[src/rtl/uart_rx.sv]
// uart_rx: oversampling UART receiver, 8N1 with optional parity.
// 3-sample majority vote per bit, one-cycle result strobes.
module uart_rx (
  input  logic       CLK,
  input  logic       RST,
  input  logic       RX_IN,
  input  logic [5:0] PRESCALE,
  input  logic       PAR_EN,
  input  logic       PAR_TYP,
  output logic [7:0] P_DATA,
  output logic       DATA_VALID,
  output logic       PAR_ERR,
  output logic       STP_ERR
);

  typedef enum logic [2:0] {
    IDLE,
    START,
    DATA,
    PARITY,
    STOP
  } state_t;

  state_t     state_q;
  state_t     state_d;

  logic [5:0] edge_cnt;
  logic [5:0] presc_q;
  logic [5:0] half;
  logic [2:0] bit_cnt;
  logic [2:0] samp;
  logic [7:0] shift_q;
  logic       par_en_q;
  logic       par_typ_q;
  logic       par_fail;

  logic       maj;
  logic       bit_end;
  logic       start_det;
  logic       frame_done;
  logic       stp_fail;
  logic       dv_d;
  logic       pe_d;
  logic       se_d;

  assign half    = {1'b0, presc_q[5:1]};
  assign bit_end = (state_q != IDLE) &&
                   (edge_cnt == presc_q - 6'd1);

  assign maj = (samp[0] & samp[1]) |
               (samp[0] & samp[2]) |
               (samp[1] & samp[2]);

  // A low line at the stop decision starts the next
  // frame at once, so zero-gap frames keep alignment.
  assign start_det = !RX_IN &&
                     ((state_q == IDLE) ||
                      (state_q == STOP && bit_end));

  always_ff @(posedge CLK) begin
    if (RST) begin
      state_q <= IDLE;
    end else begin
      state_q <= state_d;
    end
  end

  always_comb begin
    state_d = state_q;
    unique case (state_q)
      IDLE: begin
        if (!RX_IN) state_d = START;
      end
      START: begin
        if (bit_end) state_d = maj ? IDLE : DATA;
      end
      DATA: begin
        if (bit_end && bit_cnt == 3'd7)
          state_d = par_en_q ? PARITY : STOP;
      end
      PARITY: begin
        if (bit_end) state_d = STOP;
      end
      STOP: begin
        if (bit_end) state_d = RX_IN ? IDLE : START;
      end
      default: state_d = IDLE;
    endcase
  end

  always_ff @(posedge CLK) begin
    if (RST) begin
      edge_cnt  <= '0;
      bit_cnt   <= '0;
      presc_q   <= '0;
      par_en_q  <= 1'b0;
      par_typ_q <= 1'b0;
      par_fail  <= 1'b0;
      samp      <= 3'b111;
      shift_q   <= '0;
    end else begin
      if (start_det) begin
        presc_q   <= PRESCALE;
        par_en_q  <= PAR_EN;
        par_typ_q <= PAR_TYP;
        par_fail  <= 1'b0;
        bit_cnt   <= '0;
      end

      if (start_det || state_q == IDLE || bit_end) begin
        edge_cnt <= '0;
      end else begin
        edge_cnt <= edge_cnt + 6'd1;
      end

      if (state_q != IDLE) begin
        unique case (1'b1)
          edge_cnt == half - 6'd1: samp[0] <= RX_IN;
          edge_cnt == half:        samp[1] <= RX_IN;
          edge_cnt == half + 6'd1: samp[2] <= RX_IN;
          default: ;
        endcase
      end

      if (state_q == DATA && bit_end) begin
        shift_q <= {maj, shift_q[7:1]};
        bit_cnt <= bit_cnt + 3'd1;
      end

      if (state_q == PARITY && bit_end) begin
        par_fail <= maj != (^shift_q ^ par_typ_q);
      end
    end
  end

  always_comb begin
    frame_done = (state_q == STOP) && bit_end;
    stp_fail   = frame_done && !maj;
    dv_d       = frame_done && maj && !par_fail;
    pe_d       = frame_done && par_fail;
    se_d       = stp_fail;
  end

  always_ff @(posedge CLK) begin
    if (RST) begin
      P_DATA     <= '0;
      DATA_VALID <= 1'b0;
      PAR_ERR    <= 1'b0;
      STP_ERR    <= 1'b0;
    end else begin
      DATA_VALID <= dv_d;
      PAR_ERR    <= pe_d;
      STP_ERR    <= se_d;
      if (dv_d) P_DATA <= shift_q;
    end
  end

endmodule
[config.mk]
export PLATFORM = asap7
export DESIGN_NAME = uart_rx
export DESIGN_NICKNAME = d
export VERILOG_FILES = /design/src/rtl/uart_rx.sv
export SDC_FILE = /design/constraint.sdc
export NUM_CORES = 1
export LEC_CHECK = 0
export ABC_AREA = 1
export BUFFER_PORTS_ARGS = -buffer_cell BUFx4_ASAP7_75t_R
export CAP_MARGIN = 20
export CORE_MARGIN = 1
export CORE_UTILIZATION = 56
export CORNER = WC
export DETAILED_ROUTE_END_ITERATION = 16
export GPL_ROUTABILITY_DRIVEN = 0
export GPL_TIMING_DRIVEN = 0
export PLACE_DENSITY_LB_ADDON = 0.12
export SETUP_SLACK_MARGIN = 10.0
export SYNTH_ARGS = -nofsm -noshare
export SYNTH_HDL_FRONTEND = slang
export SYNTH_SLANG_ARGS = --single-unit
[constraint.sdc]
# times in ps, capacitances in fF
create_clock -name CLK -period 740 [get_ports CLK]
set_input_delay 37 -clock CLK [delete_from_list [all_inputs] [get_ports CLK]]
set_output_delay 37 -clock CLK [all_outputs]
set_load 5 [all_outputs]
==> flow_summary.rst, run 1 <==
.. list-table::
   :header-rows: 1

   * - Metric
     - Value
   * - Fin Hold WS
     - 13.9 ps
   * - DR WL/cell
     - 1.46 um
   * - Headroom to the max-slew limit
     - 0.633
   * - Most prevalent standard cell on the critical path
     - AOI21x1_ASAP7_75t_R
   * - Critical-path cell list
     - INVx1 -> NOR2x1 -> INVx2 -> OAI21x1 -> NOR2x2 -> NAND3x2 -> AOI21x1 -> BUFx6f -> AO21x1 -> AOI21x1
   * - Share of the clock period used by the worst path after layout
     - 0.705
   * - Total routing resource utilization after global routing
     - 0.0720
   * - Path type of the worst setup path
     - flip-flop to flip-flop
   * - Number of gates resized after cts
     - 0
   * - Placed cells
     - 389
   * - Cell depth of the worst min-delay path
     - 4
   * - Worst reg2reg startpoint
     - state_q[2]$_SDFFE_PP0P_
   * - X dimension of the die
     - 10.4 um
   * - Worst Setup Start Kind
     - flip-flop
   * - Area of the core region
     - 67.4 um2
   * - Number of levels the H-tree was split into
     - 2
   * - Slowest cell delay on critical path
     - 118 ps
   * - Routed via count
     - 2,503
   * - Count of mapped cells out of synthesis
     - approximately 310
   * - Worst-case vdd ir drop
     - 0.841 mV
   * - Post-detailed-route DRC marker count
     - 0
   * - Starting Density
     - 0.584
   * - Crit path arrival time
     - slightly below 600 ps
   * - Diodes inserted
     - 0
   * - Area of the mapped netlist
     - 39.4 um2
   * - Synthesis Warnings
     - 1
   * - Post-CTS setup buffer count
     - 0
   * - Number of register bits inferred by synthesis
     - 43
   * - Worst-margin pin slew
     - ~120 ps
   * - Area delta synth->final
     - 13.2%
   * - Skew final
     - about 11 ps
   * - Max clock buf depth
     - 2
   * - Proportion of synthesized chip area in sequential cells
     - 0.319
   * - Most common library cell in the layout ignoring fill and taps
     - INVx1_ASAP7_75t_R
   * - Master cell of the clock root buffer
     - BUFx2_ASAP7_75t_R
   * - Critical hold path startpoint
     - RST
   * - Mean post-synth cell area
     - 0.127 um2
   * - Final Net Count
     - 357
   * - Power density of the placed cells
     - 2540 mW/mm2
   * - Count of endpoints failing hold in the final timing report
     - 0
   * - Largest fanout on the critical path
     - 10
   * - Die height
     - between 10 and 15 um
   * - Total Routed Length
     - 593 um
   * - Routed Antenna Nets
     - 0
   * - Fraction of final layout cells sized beyond drive strength 1
     - 0.315
   * - Syn Nets
     - 320
   * - Number of max-cap violations
     - 0
   * - Vias per std cell
     - ~6
   * - Final core utilization
     - 0.661
   * - CTS tree
     - done
   * - Via count of the first global-routing pass
     - between 2k and 2.5k
   * - First-pass GRT wire length
     - 1040 um
   * - Number of clock buffers inserted by TritonCTS
     - 5
   * - Setup crit end kind
     - flip-flop
   * - Critical path data required time
     - 800 ps
   * - Iteration-0 DRC count of the detailed router
     - 45
   * - Area of the die
     - 108 um2
   * - Total count of max-transition violations in the final report
     - 0
   * - Final HPWL from detailed placement
     - 458 um
   * - Non-filler instance count after layout
     - slightly above 400
   * - Setup-violating endpoint count in the final report
     - 0
   * - Number of sinks driven by the clock tree
     - 43
   * - Number of cell rows
     - 30
   * - Minimum period implied by the final worst setup slack
     - 522 ps
   * - Summed negative setup slack over all endpoints
     - 0 ps
   * - Slowest library cell on the worst path
     - DFFHQNx1_ASAP7_75t_R
   * - Setup repair after global routing missed its margin
     - false
   * - Most frequent cells in the layout
     - INVx1_ASAP7_75t_R (46), DFFHQNx1_ASAP7_75t_R (43), AOI21x1_ASAP7_75t_R (30)
   * - Worst R2R Setup Slack
     - between 200 and 250 ps
   * - Clock-pin slew of the registers on the worst-case setup and hold paths
     - 65 ps
   * - Count of input and output buffers
     - 20
   * - Run status
     - completed
   * - Design Area, Final
     - 44.5 um2
   * - I/O pins
     - 22
   * - Placement Cell Area
     - about 43 um2
   * - Peak Freq
     - ~1900 MHz
   * - Sink of the worst hold path
     - shift_q[0]$_SDFFE_PP0P_
   * - Initial DRT Pass Iterations
     - 3
   * - Number of cells on the worst reg-to-reg path
     - 10
   * - R2R Path End
     - presc_q[5]$_SDFFE_PP0P_
   * - Clock latency on the worst-skew pair
     - around 84 ps
   * - Total gr overflow
     - 0
   * - Maximum number of pins on one net before global-route repair
     - 14
   * - Standby leakage power
     - roughly 0.57 uW
   * - Number of distinct library cells after synthesis
     - 33
   * - Classification of the worst-slack hold path
     - input port to flip-flop
-- sequential cells by signal, indices dropped and copies added (netlist names) --
register    count
DATA_VALID      1
par_en_q        1
state_q         3
edge_cnt        6
PAR_ERR         1
bit_cnt         3
P_DATA          8
par_typ_q       1
presc_q         6
samp            3
par_fail        1
STP_ERR         1
shift_q         8
-- area by class of cell --
type,instances,area [um2]
Fill cell,353,22.8
Clock buffer,6,0.569
Tap cell,60,1.75
Multi-Input combinational cell,204,23.4
Inverter,49,2.19
Timing Repair Buffer,30,2.77
Clock inverter,1,0.102
Buffer,13,1.20
Sequential cell,43,12.5
-- through the flow --
stage	total power (uW)	setup slack [ps]
floorplan	83.0	270
global placement	86.2	231
detailed placement	86.4	231
CTS	114	217
global route	117	187
finish	113	218
-- cell families (layout without fill, tap and decap cells) --
| kind of cell | Yosys count | in the layout | synth area share |
|---|---|---|---|
| and+or+nand+nor | 104 | 104 | 0.273 |
| DFF | 43 | 43 | 0.319 |
| AOI/OAI and AO/OA | 76 | 76 | 0.225 |
| xor gates and xnor gates | 23 | 23 | 0.0937 |
| adders and majority gates | 1 | 1 | 0.00333 |
| buffers and inverters | 62 | 99 | 0.0860 |
-- critical path, delay by kind of cell, from the launching register on --
kind                   cells  cell delay (ps)
buffers and inverters      3              132
AO/OA/AOI/OAI              4              131
flip-flops                 1              118
AND/OR/NAND/NOR            3              115
-- synth_stat cells --
cell type | count | area, um2
OR3x1_ASAP7_75t_R | 6 | 0.525
AND3x1_ASAP7_75t_R | 20 | 1.75
BUFx3_ASAP7_75t_R | 2 | 0.175
BUFx2_ASAP7_75t_R | 8 | 0.583
OA211x2_ASAP7_75t_R | 1 | 0.117
AOI211x1_ASAP7_75t_R | 7 | 1.22
INVx1_ASAP7_75t_R | 46 | 2.01
NAND3x1_ASAP7_75t_R | 15 | 2.41
INVx2_ASAP7_75t_R | 3 | 0.175
AND2x2_ASAP7_75t_R | 9 | 0.787
OR4x1_ASAP7_75t_R | 1 | 0.102
DFFHQNx1_ASAP7_75t_R | 43 | 12.5
XNOR2x2_ASAP7_75t_R | 8 | 1.28
NAND2x1_ASAP7_75t_R | 20 | 1.75
AO32x1_ASAP7_75t_R | 1 | 0.117
BUFx6f_ASAP7_75t_R | 3 | 0.437
AO21x1_ASAP7_75t_R | 11 | 0.962
OR5x1_ASAP7_75t_R | 1 | 0.117
MAJx2_ASAP7_75t_R | 1 | 0.131
NOR2x1_ASAP7_75t_R | 24 | 2.10
NAND3x2_ASAP7_75t_R | 1 | 0.292
OR2x2_ASAP7_75t_R | 1 | 0.0875
XOR2x2_ASAP7_75t_R | 15 | 2.41
OAI21x1_ASAP7_75t_R | 7 | 0.816
NOR2x2_ASAP7_75t_R | 2 | 0.292
OA21x2_ASAP7_75t_R | 16 | 1.63
NOR3x1_ASAP7_75t_R | 1 | 0.160
OAI22x1_ASAP7_75t_R | 1 | 0.146
AOI221x1_ASAP7_75t_R | 1 | 0.204
NAND2x2_ASAP7_75t_R | 2 | 0.292
AND4x1_ASAP7_75t_R | 1 | 0.102
AO22x1_ASAP7_75t_R | 1 | 0.131
AOI21x1_ASAP7_75t_R | 30 | 3.50
-- worst max-delay path by stage --
stage | start | to | slack (ps) | depth (start not counted)
floorplan | presc_q[4]$_SDFFE_PP0P_ | presc_q[5]$_SDFFE_PP0P_ | 270 | 9
global placement | state_q[2]$_SDFFE_PP0P_ | presc_q[5]$_SDFFE_PP0P_ | 231 | 10
detailed placement | state_q[2]$_SDFFE_PP0P_ | presc_q[5]$_SDFFE_PP0P_ | 231 | 10
CTS | state_q[2]$_SDFFE_PP0P_ | presc_q[5]$_SDFFE_PP0P_ | 217 | 10
global route | state_q[2]$_SDFFE_PP0P_ | presc_q[5]$_SDFFE_PP0P_ | 187 | 10
finish | state_q[2]$_SDFFE_PP0P_ | presc_q[5]$_SDFFE_PP0P_ | 218 | 10
-- report_power, final --
part           internal [uW]  switching, uW
registers               56.0           1.81
clock network           10.6           17.5
logic                   11.5           14.9
-- routing by layer --
| metal | global-route usage | routed length [um] |
|---|---|---|
| M2 | 0.174 | 275 |
| M4 | 0.0242 | 36 |
| M7 | 0 | 0 |
| M5 | 0.0159 | 10 |
| M3 | 0.136 | 271 |
| M6 | 0 | 0 |
-- timing repair --
action,4_1_cts,5_1_grt
endpoints found under the setup margin,0,0
hold buffers,10,0
hold endpoints to repair,11,0
Note: power is estimated with default switching activity, not from simulation.
==> run 2: changes to the inputs <==
clock period = 530 ps   (was 740 ps; I/O delays follow)
==> run 2 against run 1 <==
Compared with the run above:
- highest routed layer unchanged
- count of clock-buffer cells in the layout unchanged
- routed wire length increased by 2.7%
- critical endpoint is now bit_cnt[0]$_SDFFE_PP0P_
- via count increased by 3.2%
- clock power increased by 40%
- cell count increased by 3.0%
- combinational power increased by 47%
- global-route usage increased by 0.052 points
- first-iteration DRC count unchanged
- design area increased by 2.0%
- sequential power increased by 39%
==> flow_summary.rst, run 2 (synthesis results as in run 1) <==
.. list-table::
   :header-rows: 1

   * - Metric
     - Value
   * - Run status
     - completed (unchanged)
   * - Clock-pin slew of the registers on the worst-case setup and hold paths
     - 60 ps (was 65 ps)
   * - Clock latency on the worst-skew pair
     - 84 ps (about the same)
   * - Classification of the worst-slack hold path
     - input port to flip-flop (unchanged)
   * - Total count of max-transition violations in the final report
     - 0 (unchanged)
   * - Starting Density
     - 0.584 (unchanged)
   * - Area delta synth->final
     - 15.5% (was 13.2%)
   * - Setup-violating endpoint count in the final report
     - 0 (unchanged)
   * - Worst-margin pin slew
     - 99.5 ps (was 118 ps)
   * - Count of endpoints failing hold in the final timing report
     - 0 (unchanged)
   * - Summed negative setup slack over all endpoints
     - 0 ps (unchanged)
   * - Initial DRT Pass Iterations
     - 2 (was 3)
   * - Standby leakage power
     - 0.584 uW (was 0.568 uW)
   * - Crit path arrival time
     - 564 ps (was 582 ps)
   * - Critical path data required time
     - 595 ps (was 800 ps)
   * - Largest fanout on the critical path
     - 10 (unchanged)
   * - Peak Freq
     - 2010 MHz (was 1920 MHz)
   * - Number of levels the H-tree was split into
     - 2 (unchanged)
   * - CTS tree
     - done (unchanged)
   * - Master cell of the clock root buffer
     - BUFx2_ASAP7_75t_R (unchanged)
   * - Setup repair after global routing missed its margin
     - false (unchanged)
   * - Final Net Count
     - 369 (was 357)
   * - Routed Antenna Nets
     - 0 (unchanged)
   * - Fin Hold WS
     - 3.35 ps (was 13.9 ps)
   * - Setup crit end kind
     - flip-flop (unchanged)
   * - Final HPWL from detailed placement
     - 458 um (unchanged)
   * - Power density of the placed cells
     - 3510 mW/mm2 (was 2540 mW/mm2)
   * - Number of cell rows
     - 30 (unchanged)
   * - Total gr overflow
     - 0 (unchanged)
   * - Path type of the worst setup path
     - flip-flop to flip-flop (unchanged)
   * - Skew final
     - 10.9 ps (was 10.8 ps)
   * - Maximum number of pins on one net before global-route repair
     - 14 (unchanged)
   * - Filler cells
     - 360 (was 353)
   * - Most frequent cells in the layout
     - INVx1_ASAP7_75t_R (46), DFFHQNx1_ASAP7_75t_R (43), BUFx2_ASAP7_75t_R (34) (was INVx1_ASAP7_75t_R (46), DFFHQNx1_ASAP7_75t_R (43), AOI21x1_ASAP7_75t_R (30))
   * - Count of input and output buffers
     - 20 (unchanged)
   * - Registers with the most flip-flops
     - P_DATA (8), shift_q (8) (unchanged)
   * - Routed via count
     - 2,582 (was 2,503)
   * - Worst Setup Start Kind
     - flip-flop (unchanged)
   * - First-pass GRT wire length
     - 1050 um (was 1040 um)
   * - Fraction of final layout cells sized beyond drive strength 1
     - 0.338 (was 0.315)
   * - Vias per std cell
     - 6.18 (was 6.17)
   * - Post-detailed-route DRC marker count
     - 0 (unchanged)
   * - Share of the clock period used by the worst path after layout
     - 0.941 (was 0.705)
   * - X dimension of the die
     - 10.4 um (unchanged)
   * - Number of sinks driven by the clock tree
     - 43 (unchanged)
   * - Number of max-cap violations
     - 0 (unchanged)
   * - Diodes inserted
     - 0 (unchanged)
   * - Number of clock buffers inserted by TritonCTS
     - 5 (unchanged)
   * - Headroom to the max-slew limit
     - 0.689 (was 0.633)
   * - Total routing resource utilization after global routing
     - 0.0725 (was 0.0720)
   * - DR WL/cell
     - 1.46 um (about the same)
   * - Die height
     - 10.4 um (unchanged)
   * - Area of the core region
     - 67.4 um2 (unchanged)
   * - Via count of the first global-routing pass
     - 2,374 (was 2,366)
   * - Area of the die
     - 108 um2 (unchanged)
   * - Max clock buf depth
     - 2 (unchanged)
   * - Most common library cell in the layout ignoring fill and taps
     - INVx1_ASAP7_75t_R (unchanged)
   * - Iteration-0 DRC count of the detailed router
     - 45 (unchanged)
   * - Total Routed Length
     - 609 um (was 593 um)
   * - Worst-case vdd ir drop
     - 1.21 mV (was 0.841 mV)
   * - Minimum period implied by the final worst setup slack
     - 499 ps (was 522 ps)
   * - I/O pins
     - 22 (unchanged)
## run 2: cell types whose count changed in the layout (fill, tap and decap cells not counted)
cell	change
BUFx3_ASAP7_75t_R	+1
BUFx2_ASAP7_75t_R	+11
## run 2: worst max-delay path, cell delays in order, from the launching register on
cell	delay (ps)
DFFHQNx1_ASAP7_75t_R	109
NAND2x1_ASAP7_75t_R	52
NOR2x1_ASAP7_75t_R	51
INVx2_ASAP7_75t_R	31
OAI21x1_ASAP7_75t_R	27
NOR2x2_ASAP7_75t_R	26
AND4x1_ASAP7_75t_R	55
BUFx3_ASAP7_75t_R	55
OA21x2_ASAP7_75t_R	44
OA21x2_ASAP7_75t_R	31
## run 2: routing by layer
metal,up-vias,share of wire,routed length (um),GRT usage
M1,1101,-,-,-
M2,1378,0.46,279,0.176
M3,91,0.46,279,0.136
M4,12,0.064,39,0.0242
M5,0,0.016,10,0.0159
M6,0,0,0,0
M7,-,0,0,0
## run 2: final cells by class
| type | count | area (um2) | share of cell area |
|---|---|---|---|
| Multi-Input combinational cell | 204 | 23.4 | 0.516 |
| Sequential cell | 43 | 12.5 | 0.276 |
| Timing Repair Buffer | 42 | 3.66 | 0.0806 |
| Inverter | 49 | 2.19 | 0.0481 |
| Tap cell | 60 | 1.75 | 0.0385 |
| Buffer | 13 | 1.20 | 0.0263 |
| Clock buffer | 6 | 0.569 | 0.0125 |
| Clock inverter | 1 | 0.102 | 0.00225 |
## run 2: power breakdown
part           total [uW]  leakage (uW)  internal, uW  switching (uW)
clock network        39.6        0.0107          14.9            24.7
registers            80.5         0.112          78.2            2.22
logic                39.5         0.461          17.4            21.6
## run 2: what timing repair did
| item | in CTS | in global routing |
|---|---|---|
| setup buffers | 1 | 10 |
| hold buffers | 11 | 0 |
| pin swaps | 0 | 1 |
| endpoints found under the hold margin | 11 | 0 |
| resized for setup | 0 | 0 |
| setup endpoints to repair | 2 | 14 |
## run 2: final timing paths
check	start	endpoint	slack, ps	cells past startpoint
setup reg to reg	state_q[1]$_SDFFE_PP0P_	bit_cnt[0]$_SDFFE_PP0P_	31	9
setup / recovery	state_q[1]$_SDFFE_PP0P_	bit_cnt[0]$_SDFFE_PP0P_	31	9
hold / removal	RST	state_q[0]$_SDFFE_PP0P_	3	4
hold reg to reg	shift_q[2]$_SDFFE_PP0P_	shift_q[1]$_SDFFE_PP0P_	83	1
## run 2: through the flow
step	std cells	total power, uW	setup WS (ps)	utilization	cell area [um2]
finish	418	160	31.4	0.674	45.4
detailed placement	389	120	20.9	0.640	43.1
global placement	389	120	20.8	0.640	43.1
CTS	408	159	17.1	0.663	44.7
floorplan	309	116	59.7	-	39.4
global route	418	164	4.80	0.674	45.4
